===== src/rtl/md_timestep_sequencer.sv =====
// rtl/md_timestep_sequencer.sv - Timestep scheduler for the MD pipeline
//
// Runs, per timestep: force phase, pipeline drain, position update, buffer swap.
// Repeats for num_steps timesteps, then pulses run_done.
//
// Ports:
//   clk, rst          clock; asynchronous active-high reset
//   start, abort      launch a run (IDLE only); force return to IDLE (highest priority)
//   num_steps         timesteps to run, latched on an accepted start
//   force_go          1-cycle pulse starting the force phase of a step
//   force_done        force phase complete (looked at only in FORCE)
//   pipe_idle         force pipeline and accumulators are empty
//   pu_ready          level enable for the position-update controller
//   pu_done           position update complete (looked at only in UPDATE)
//   double_buffer     active position half; toggles once per completed step
//   step_count        completed steps in the current run
//   busy              high whenever the sequencer is not idle
//   run_done          1-cycle pulse when every step has completed
//   error             sticky watchdog flag
module md_timestep_sequencer #(
  parameter int unsigned STEP_W       = 32,
  parameter int unsigned DRAIN_CYCLES = 16,
  parameter int unsigned WDOG_LIMIT   = 1000000
) (
  input  logic              clk,
  input  logic              rst,
  input  logic              start,
  input  logic              abort,
  input  logic [STEP_W-1:0] num_steps,
  output logic              force_go,
  input  logic              force_done,
  input  logic              pipe_idle,
  output logic              pu_ready,
  input  logic              pu_done,
  output logic              double_buffer,
  output logic [STEP_W-1:0] step_count,
  output logic              busy,
  output logic              run_done,
  output logic              error
);

  localparam int unsigned DRAIN_W = (DRAIN_CYCLES < 1) ? 1 : $clog2(DRAIN_CYCLES + 1);
  // The watchdog counter only ever needs to hold 0..WDOG_LIMIT-1.
  localparam int unsigned WDOG_W  = (WDOG_LIMIT < 2) ? 1 : $clog2(WDOG_LIMIT);

  localparam logic [DRAIN_W-1:0] DRAIN_LOAD = DRAIN_W'(DRAIN_CYCLES);
  localparam logic [WDOG_W-1:0]  WDOG_LAST  = WDOG_W'(WDOG_LIMIT - 1);

  typedef enum logic [2:0] {
    ST_IDLE,
    ST_FORCE,
    ST_DRAIN,
    ST_UPDATE,
    ST_SWAP,
    ST_FINISH
  } state_t;

  state_t              state_q, state_d;
  logic [STEP_W-1:0]   target_q, target_d;
  logic [STEP_W-1:0]   step_count_q, step_count_d;
  logic [DRAIN_W-1:0]  drain_cnt_q, drain_cnt_d;
  logic [WDOG_W-1:0]   wdog_cnt_q, wdog_cnt_d;
  logic                force_go_q, force_go_d;
  logic                pu_ready_q, pu_ready_d;
  logic                double_buffer_q, double_buffer_d;
  logic                busy_q, busy_d;
  logic                run_done_q, run_done_d;
  logic                error_q, error_d;

  logic                wdog_expired;
  logic [STEP_W-1:0]   step_inc;

  always_comb begin
    state_d         = state_q;
    target_d        = target_q;
    step_count_d    = step_count_q;
    drain_cnt_d     = drain_cnt_q;
    wdog_cnt_d      = '0;
    force_go_d      = 1'b0;
    pu_ready_d      = pu_ready_q;
    double_buffer_d = double_buffer_q;
    run_done_d      = 1'b0;
    error_d         = error_q;
    // Expiry happens on the WDOG_LIMIT-th cycle spent in a watched state.
    wdog_expired    = (wdog_cnt_q == WDOG_LAST);
    step_inc        = step_count_q + STEP_W'(1);

    case (state_q)
      ST_IDLE: begin
        if (start) begin
          error_d = 1'b0;
          if (num_steps != '0) begin
            target_d     = num_steps;
            step_count_d = '0;
            force_go_d   = 1'b1;
            state_d      = ST_FORCE;
          end else begin
            run_done_d = 1'b1;
          end
        end
      end
      ST_FORCE: begin
        // Progress beats a watchdog expiry landing on the same cycle.
        if (force_done) begin
          drain_cnt_d = DRAIN_LOAD;
          state_d     = ST_DRAIN;
        end else if (wdog_expired) begin
          error_d = 1'b1;
          state_d = ST_IDLE;
        end
      end
      ST_DRAIN: begin
        if (pipe_idle && (drain_cnt_q == '0)) begin
          pu_ready_d = 1'b1;
          state_d    = ST_UPDATE;
        end else if (wdog_expired) begin
          error_d = 1'b1;
          state_d = ST_IDLE;
        end else if (!pipe_idle) begin
          // Any busy cycle restarts the consecutive-idle requirement.
          drain_cnt_d = DRAIN_LOAD;
        end else begin
          drain_cnt_d = drain_cnt_q - DRAIN_W'(1);
        end
      end
      ST_UPDATE: begin
        if (pu_done) begin
          pu_ready_d = 1'b0;
          state_d    = ST_SWAP;
        end else if (wdog_expired) begin
          pu_ready_d = 1'b0;
          error_d    = 1'b1;
          state_d    = ST_IDLE;
        end
      end
      ST_SWAP: begin
        double_buffer_d = ~double_buffer_q;
        step_count_d    = step_inc;
        // Compare before the increment lands so step_count never wraps.
        if (step_inc == target_q) begin
          run_done_d = 1'b1;
          state_d    = ST_FINISH;
        end else begin
          force_go_d = 1'b1;
          state_d    = ST_FORCE;
        end
      end
      ST_FINISH: begin
        state_d = ST_IDLE;
      end
      default: begin
        state_d = ST_IDLE;
      end
    endcase

    // Abort discards any in-flight step but keeps the last committed one.
    if (abort) begin
      state_d         = ST_IDLE;
      target_d        = target_q;
      step_count_d    = step_count_q;
      drain_cnt_d     = drain_cnt_q;
      force_go_d      = 1'b0;
      pu_ready_d      = 1'b0;
      double_buffer_d = double_buffer_q;
      run_done_d      = 1'b0;
      error_d         = error_q;
    end

    // Counter restarts on every state entry and only runs in watched states.
    if ((state_d == state_q) &&
        ((state_q == ST_FORCE) || (state_q == ST_DRAIN) || (state_q == ST_UPDATE))) begin
      wdog_cnt_d = wdog_cnt_q + WDOG_W'(1);
    end

    busy_d = (state_d != ST_IDLE);
  end

  always_ff @(posedge clk or posedge rst) begin
    if (rst) begin
      state_q         <= ST_IDLE;
      target_q        <= '0;
      step_count_q    <= '0;
      drain_cnt_q     <= '0;
      wdog_cnt_q      <= '0;
      force_go_q      <= 1'b0;
      pu_ready_q      <= 1'b0;
      double_buffer_q <= 1'b0;
      busy_q          <= 1'b0;
      run_done_q      <= 1'b0;
      error_q         <= 1'b0;
    end else begin
      state_q         <= state_d;
      target_q        <= target_d;
      step_count_q    <= step_count_d;
      drain_cnt_q     <= drain_cnt_d;
      wdog_cnt_q      <= wdog_cnt_d;
      force_go_q      <= force_go_d;
      pu_ready_q      <= pu_ready_d;
      double_buffer_q <= double_buffer_d;
      busy_q          <= busy_d;
      run_done_q      <= run_done_d;
      error_q         <= error_d;
    end
  end

  assign force_go      = force_go_q;
  assign pu_ready      = pu_ready_q;
  assign double_buffer = double_buffer_q;
  assign step_count    = step_count_q;
  assign busy          = busy_q;
  assign run_done      = run_done_q;
  assign error         = error_q;

endmodule


===== config.mk =====
export PLATFORM = asap7
export DESIGN_NAME = md_timestep_sequencer
export DESIGN_NICKNAME = d
export VERILOG_FILES = /design/src/rtl/md_timestep_sequencer.sv
export SDC_FILE = /design/constraint.sdc
export NUM_CORES = 1
export LEC_CHECK = 0
export ABC_AREA = 1
export BUFFER_PORTS_ARGS = -buffer_cell BUFx2_ASAP7_75t_R
export CORE_MARGIN = 1
export CORE_UTILIZATION = 65
export CORNER = TC
export DETAILED_ROUTE_END_ITERATION = 6
export GPL_ROUTABILITY_DRIVEN = 0
export MAX_ROUTING_LAYER = M5
export PLACE_DENSITY = 0.88
export SLEW_MARGIN = 20
export SYNTH_ARGS = -nofsm -noshare
export SYNTH_HDL_FRONTEND = slang
export SYNTH_SLANG_ARGS = --single-unit

===== constraint.sdc =====
# times in ps, capacitances in fF
create_clock -name clk -period 620 [get_ports clk]
set_clock_uncertainty 10 [all_clocks]
set_input_delay 31 -clock clk [delete_from_list [all_inputs] [get_ports clk]]
set_output_delay 31 -clock clk [all_outputs]
set_load 0.5 [all_outputs]

==> metrics.csv, run 1 <==
stage;metric;value;unit
routing;wire_per_inst;1.91;microns
yosys;ys_types;32;
clock_network;clk_path_buf_depth;2;
critical_path;endpoint_kind;register;
final_layout;area_delta_synth_final;19.4;%
critical_path;slowest_delay;99;ps
floorplanning;coreArea;143;sq um
yosys;syn_area;95.4;sq um
floorplanning;die_w;14.1;microns
timing;max-slew-margin-rel;32.1;%
pwr;p_seq_share;43.1;%
critical_path;worstSetupPathType;reg2reg;
routing;ant_nets;0;
pwr;power_frac_comb;32.4;%
critical_path;crit_required;669;ps
clock_network;clockRootBuffer;BUFx4;
clock_network;cts_tree;built;
hold_path;hold_class;in2reg;
floorplanning;dieArea;199;sq um
yosys;synthSimpleGateAreaFrac;31.2;%
routing;drt-initial-drc-count;133;
clock_network;cts_max_level;3;
final_layout;layout_commonest_cell;BUFx2;
pwr;clkPwrFrac;24.4;%
final_layout;final_cell_mix;BUFx2, NOR2x1, NAND2x1, DFFASRHQNx1, TIEHIx1;
pwr;power_leakage;78.9;nW
timing;rsz0062_at_grt;false;
critical_path;slowest_stage;OAI21x1;
critical_path;critPathArrivalTime;523;ps
final_layout;nets;991;
timing;hold-worst-slack;8.11;ps
global_route;gr-total-overflow;0;
timing;final.min_clock_period;474;ps
floorplanning;ios;77;
timing;finalCritPeriodShare;76.4;%
clock_network;clock-sinks;98;
critical_path;path_cells;NOR2x1 -> NAND2x1 -> OR3x1 -> NOR2x1 -> NAND2x1 -> NOR2x1 -> OR4x1 -> NAND2x2 -> NOR2x1 -> OAI21x1 -> NOR2x1;
routing;viasPerCell;6.70;
final_layout;regArea;37.1;sq um
critical_path;path_buf_inv;0;
placed_design;portBuffers;76;
yosys;syn_area_per_cell;0.135;sq um
outcome;status;finished clean;
yosys;synth_comb_area_leader;simple AND/OR/NAND/NOR gates;
yosys;synth_top_area_share;38.9;%
global_route;grtUsageTotal;16.5;%
yosys;synthAdderAreaFrac;0;%
final_layout;num_antenna_cells;0;
routing;route.detailed.drc;0;
critical_path;startpoint_type;register;
floorplanning;rows;44;
clock_network;cts.clk_slew.worst_paths;29;ps
timing;finalSetupTns;0;ps
routing;dr_wl_m4;203;microns
global_route;grt_start_max_net_pins;66;
final_layout;drive_gt1_share;30.8;%
pwr;swShare;37.2;%
yosys;synth_area_leaders;DFFASRHQNx1, NAND2x1, NOR2x1, XOR2x2, INVx1;
critical_path;critPathMaxFanout;20;
final_layout;fillCellCount;645;
pwr;total_power;0.439;mW
yosys;yosys_warnings;1;
clock_network;cts_buffers;9;
placed_design;dp_hpwl;1430;microns
timing;report.final.slew_viol_count;0;
pwr;p_int;0.276;mW
yosys;ys_ff_latch;98;
floorplanning;chipHeight;14.1;microns
final_layout;multi_input_area;52.2;sq um
timing;max_freq;2.11;GHz
pwr;power_density;3850;mW/mm^2
pwr;ir_drop;0.00164;V
routing;drt-m2-wl;659;microns
routing;wl_m3;1070;microns
critical_path;crit_family;simple AND/OR/NAND/NOR gates;
timing;worst_slew_pin_slew;217;ps
routing;via_count;7000;
yosys;yosysTopAreaCell;DFFASRHQNx1;
clock_network;clk_latency;69;ps
clock_network;cts_hold_buf;73;
global_route;first_global_vias;6734;
yosys;synth_compound_area_share;15.1;%
floorplanning;start_util;66.7;%
yosys;synth_cells;707;
clock_network;postCtsSetupRepairBufs;0;
timing;setup_viol;0;
routing;drtPass1Iterations;4;
clock_network;cts-resized-gates;0;
yosys;ys_seq_area_share;38.9;%
routing;wirelength;2000;microns
job;maxCapViolCount;0;
timing;final-hold-violation-count;0;
yosys;synth_xor_area_share;8.48;%
pwr;power_switching;0.164;mW
critical_path;cpMostUsedCell;NOR2x1;
global_route;grt_first_pass_wirelength;3210;microns
==> metrics by stage <==
stage / utilization [%] / area (sq um) / worst slack (ps) / cells
after global placement: 74.5 / 107 / 167 / 954
after CTS: 79.6 / 114 / 153 / 1043
final: 79.7 / 114 / 146 / 1045
after floorplan: - / 99.7 / 215 / 804
after global routing: 79.7 / 114 / 127 / 1045
after detailed placement: 74.5 / 107 / 154 / 954
==> worst min-delay path, cell delays in order <==
cell    delay [ps]
BUFx2           15
BUFx2           18
BUFx2           18
OA21x2          22
==> power by group through the flow <==
stage / Combinational (mW) / Sequential [mW] / Clock, mW
after floorplan: 0.119 / 0.189 / 0
after global placement: 0.129 / 0.192 / 0
after detailed placement: 0.131 / 0.193 / 0
after CTS: 0.140 / 0.189 / 0.108
after global routing: 0.148 / 0.191 / 0.113
final: 0.142 / 0.189 / 0.107
==> cell families after synthesis <==
family          Yosys count
simple gates            310
compound gates          129
buf+inv                 119
flops                    98
xor+xnor                 50
other cells               1
==> state kept, by name, summed over array words and instances (netlist names) <==
signal / cells
step_count: 32
state_q: 3
error: 1
busy: 1
force_go: 1
run_done: 1
double_buffer: 1
target_q: 32
pu_ready: 1
wdog_cnt_q: 20
drain_cnt_q: 5
==> cell type report <==
class                           instances  share of cell area, %
Multi-Input combinational cell        489                   45.8
Sequential cell                        98                   32.6
Timing Repair Buffer                  153                   9.81
Inverter                              103                   4.07
Tie cell                               98                   3.76
Tap cell                               88                   2.25
Clock buffer                           11                   1.11
Clock inverter                          5                  0.563
==> path summary, 6_finish.rpt <==
| kind | startpoint | to | slack [ps] | depth (start not counted) |
|---|---|---|---|---|
| setup / recovery | wdog_cnt_q[0] | wdog_cnt_q[13] | 146 | 11 |
| hold / removal | num_steps[24] | target_q[24] | 8 | 4 |
| setup reg to reg | wdog_cnt_q[0] | wdog_cnt_q[13] | 146 | 11 |
| hold reg to reg | step_count[30] | step_count[30] | 46 | 1 |
| max in group asynchronous | rst | step_count[12] | 423 | 5 |
| min in group asynchronous | rst | wdog_cnt_q[1] | 14 | 4 |
==> cell usage after synthesis <==
master,count
NAND2x1,110
NOR2x1,110
DFFASRHQNx1,98
INVx1,98
OA21x2,36
XOR2x2,32
OAI21x1,23
AOI21x1,21
AO32x1,17
AO21x1,16
OR4x1,15
AND2x2,14
BUFx2,13
XNOR2x2,13
NAND2x2,12
AND3x1,11
AO22x1,10
NAND3x1,10
NOR2x2,9
OR3x1,7
NOR3x1,6
INVx2,4
OAI22x1,4
OR2x2,4
BUFx6f,3
XOR2x1,3
AOI22x1,2
XNOR2x1,2
AND4x1,1
AND5x1,1
INVx4,1
TIEHIx1,1
==> per-layer routing <==
layer / up-vias / part of all wire, % / track usage [%]
M7: - / 0 / -
M6: 0 / 0 / -
M5: 0 / 3.3 / 3.40
M4: 67 / 10 / 2.23
M3: 480 / 53 / 28.1
M2: 3818 / 33 / 27.5
M1: 2635 / - / -
(Power assumes the default switching activity.)
==> inputs of run 2 (changes only) <==
--- a/config.mk
+++ b/config.mk
@@ -8,12 +8,12 @@
 export ABC_AREA = 1
 export BUFFER_PORTS_ARGS = -buffer_cell BUFx2_ASAP7_75t_R
 export CORE_MARGIN = 1
-export CORE_UTILIZATION = 65
+export CORE_UTILIZATION = 54
 export CORNER = TC
 export DETAILED_ROUTE_END_ITERATION = 6
 export GPL_ROUTABILITY_DRIVEN = 0
 export MAX_ROUTING_LAYER = M5
-export PLACE_DENSITY = 0.88
+export PLACE_DENSITY = 0.79
 export SLEW_MARGIN = 20
 export SYNTH_ARGS = -nofsm -noshare
 export SYNTH_HDL_FRONTEND = slang
==> constraint.sdc (replaced) <==
# times in ps, capacitances in fF
create_clock -name clk -period 425 [get_ports clk]
set_clock_uncertainty 10 [all_clocks]
set_input_delay 21.25 -clock clk [delete_from_list [all_inputs] [get_ports clk]]
set_output_delay 21.25 -clock clk [all_outputs]
set_load 0.5 [all_outputs]
==> run 2 against run 1 <==
  * Power increased by 55%
  * Clock power increased by 59%
  * Die area increased by 17%
  * Sequential cell count unchanged
  * Critical path depth increased by 1
  * Hold slack got worse by 5.0 ps
  * Setup slack got worse by 130 ps
  * Sequential share of layout area decreased by 1.4 points
  * Critical endpoint is now wdog_cnt_q[0]
  * Largest cell class unchanged
==> metrics.csv, run 2 (synthesis results as in run 1) <==
stage;metric;value;unit
timing;setup_viol;0;
pwr;swShare;34.8;%
pwr;total_power;0.679;mW
critical_path;endpoint_kind;register;
floorplanning;chipHeight;15.3;microns
floorplanning;coreArea;171;sq um
global_route;grtUsageTotal;13.8;%
floorplanning;die_w;15.3;microns
timing;final-hold-violation-count;0;
pwr;ir_drop;0.00215;V
pwr;power_leakage;87.2;nW
clock_network;cts_buffers;9;
timing;report.final.slew_viol_count;0;
hold_path;whs_path_depth;4;
pwr;power_switching;0.236;mW
timing;final.min_clock_period;413;ps
final_layout;area_delta_synth_final;24.8;%
routing;via_count;7070;
placed_design;dp_cells;973;
pwr;power_frac_comb;34.5;%
routing;drt-m2-wl;724;microns
final_layout;drive_gt1_share;35.0;%
routing;wire_per_inst;1.76;microns
clock_network;clockRootBuffer;BUFx4;
global_route;grt_start_max_net_pins;66;
final_layout;final_cell_mix;BUFx2, NAND2x1, NOR2x1, DFFASRHQNx1, TIEHIx1;
pwr;p_seq_share;40.4;%
routing;route.detailed.drc;0;
clock_network;cts_max_level;3;
routing;dr_wl_m4;195;microns
job;maxCapViolCount;0;
outcome;status;finished clean;
floorplanning;start_util;55.7;%
global_route;first_global_vias;6655;
final_layout;num_antenna_cells;0;
timing;finalCritPeriodShare;97.1;%
placed_design;place_area;108;sq um
clock_network;clk_latency;68;ps
critical_path;critPathArrivalTime;463;ps
hold_path;hold_class;in2reg;
timing;worst_slew_pin_slew;204;ps
routing;drtPass1Iterations;4;
routing;ant_nets;0;
floorplanning;rows;48;
timing;max_freq;2.42;GHz
clock_network;cts.clk_slew.worst_paths;30;ps
timing;max-slew-margin-rel;36.1;%
floorplanning;ios;77;
routing;wirelength;1960;microns
global_route;grt_first_pass_wirelength;3160;microns
global_route;gr-total-overflow;0;
clock_network;clock-sinks;98;
routing;drt-initial-drc-count;75;
pwr;clkPwrFrac;25.1;%
clock_network;cts_tree;built;
clock_network;clk_path_buf_depth;2;
final_layout;nets;1048;
final_layout;fin_area;119;sq um
critical_path;crit_required;475;ps
critical_path;critPathMaxFanout;20;
critical_path;startpoint_type;register;
critical_path;worstSetupPathType;reg2reg;
routing;viasPerCell;6.38;
placed_design;portBuffers;76;
routing;wl_m3;974;microns
pwr;power_density;5700;mW/mm^2
pwr;p_int;0.443;mW
final_layout;layout_commonest_cell;BUFx2;
critical_path;ff2ff_path_depth;12;
final_layout;instances_no_fill;1109;
floorplanning;dieArea;234;sq um
placed_design;dp_hpwl;1430;microns
## run 2: metal layers
layer  vias up  share of wire [%]  global-route usage, %
M3         414                 50                   21.3
M4          59                 10                   2.22
M7           -                  0                      -
M2        3848                 37                   25.3
M1        2749                  -                      -
M5           0                3.2                   3.06
M6           0                  0                      -
## run 2: worst max-delay path, stage by stage (launching register included)
cell and delay, ps:
DFFASRHQNx1 69, NOR2x1 21, NAND2x1 24, OR3x1 26, NOR2x1 23, NAND2x1 25, NOR2x1 31, OR4x1 58
NAND2x2 26, NOR2x1 16, OAI21x1 18, BUFx6f 33, NOR2x1 15
## run 2: layout make-up
type,count,area [sq um]
clock buffers,13,1.71
clock inverters,2,0.190
repair buffers,210,15.9
well taps,96,2.80
multi-input cells,489,52.4
fillers,876,52.4
flip-flops and latches,98,37.1
tie cells,98,4.29
inverters,103,4.65
## run 2: timing repair
action | in CTS | in global routing
setup buffers | 0 | 13
endpoints found under the setup margin | 0 | 6
hold buffers | 106 | 2
endpoints found under the hold margin | 101 | 2
gates resized for setup | 0 | 4
## run 2: final timing paths
| kind | start | endpoint | slack [ps] |
|---|---|---|---|
| min in group asynchronous | rst | state_q[1] | 10 |
| min | num_steps[0] | target_q[0] | 3 |
| min reg2reg | step_count[30] | step_count[30] | 46 |
| max reg2reg | wdog_cnt_q[1] | wdog_cnt_q[0] | 12 |
| max | wdog_cnt_q[1] | wdog_cnt_q[0] | 12 |
| max in group asynchronous | rst | step_count[15] | 282 |
## run 2: power by group through the flow
stage	combinational, mW	clock (mW)	sequential, mW
CTS	0.231	0.171	0.274
finish	0.234	0.170	0.274
floorplan	0.174	0	0.276
global route	0.246	0.181	0.277
detailed placement	0.194	0	0.280
global placement	0.192	0	0.280
## run 2: per-stage QoR
stage	utilization [%]	hold slack, ps	setup TNS [ps]	setup slack, ps
detailed placement	63.0	38.1	0	14.7
finish	69.4	3.07	0	12.2
floorplan	-	20.1	0	20.3
CTS	68.6	0.437	0	7.25
global route	69.4	-1.79	-0.237	-0.237
global placement	63.0	37.1	0	12.1
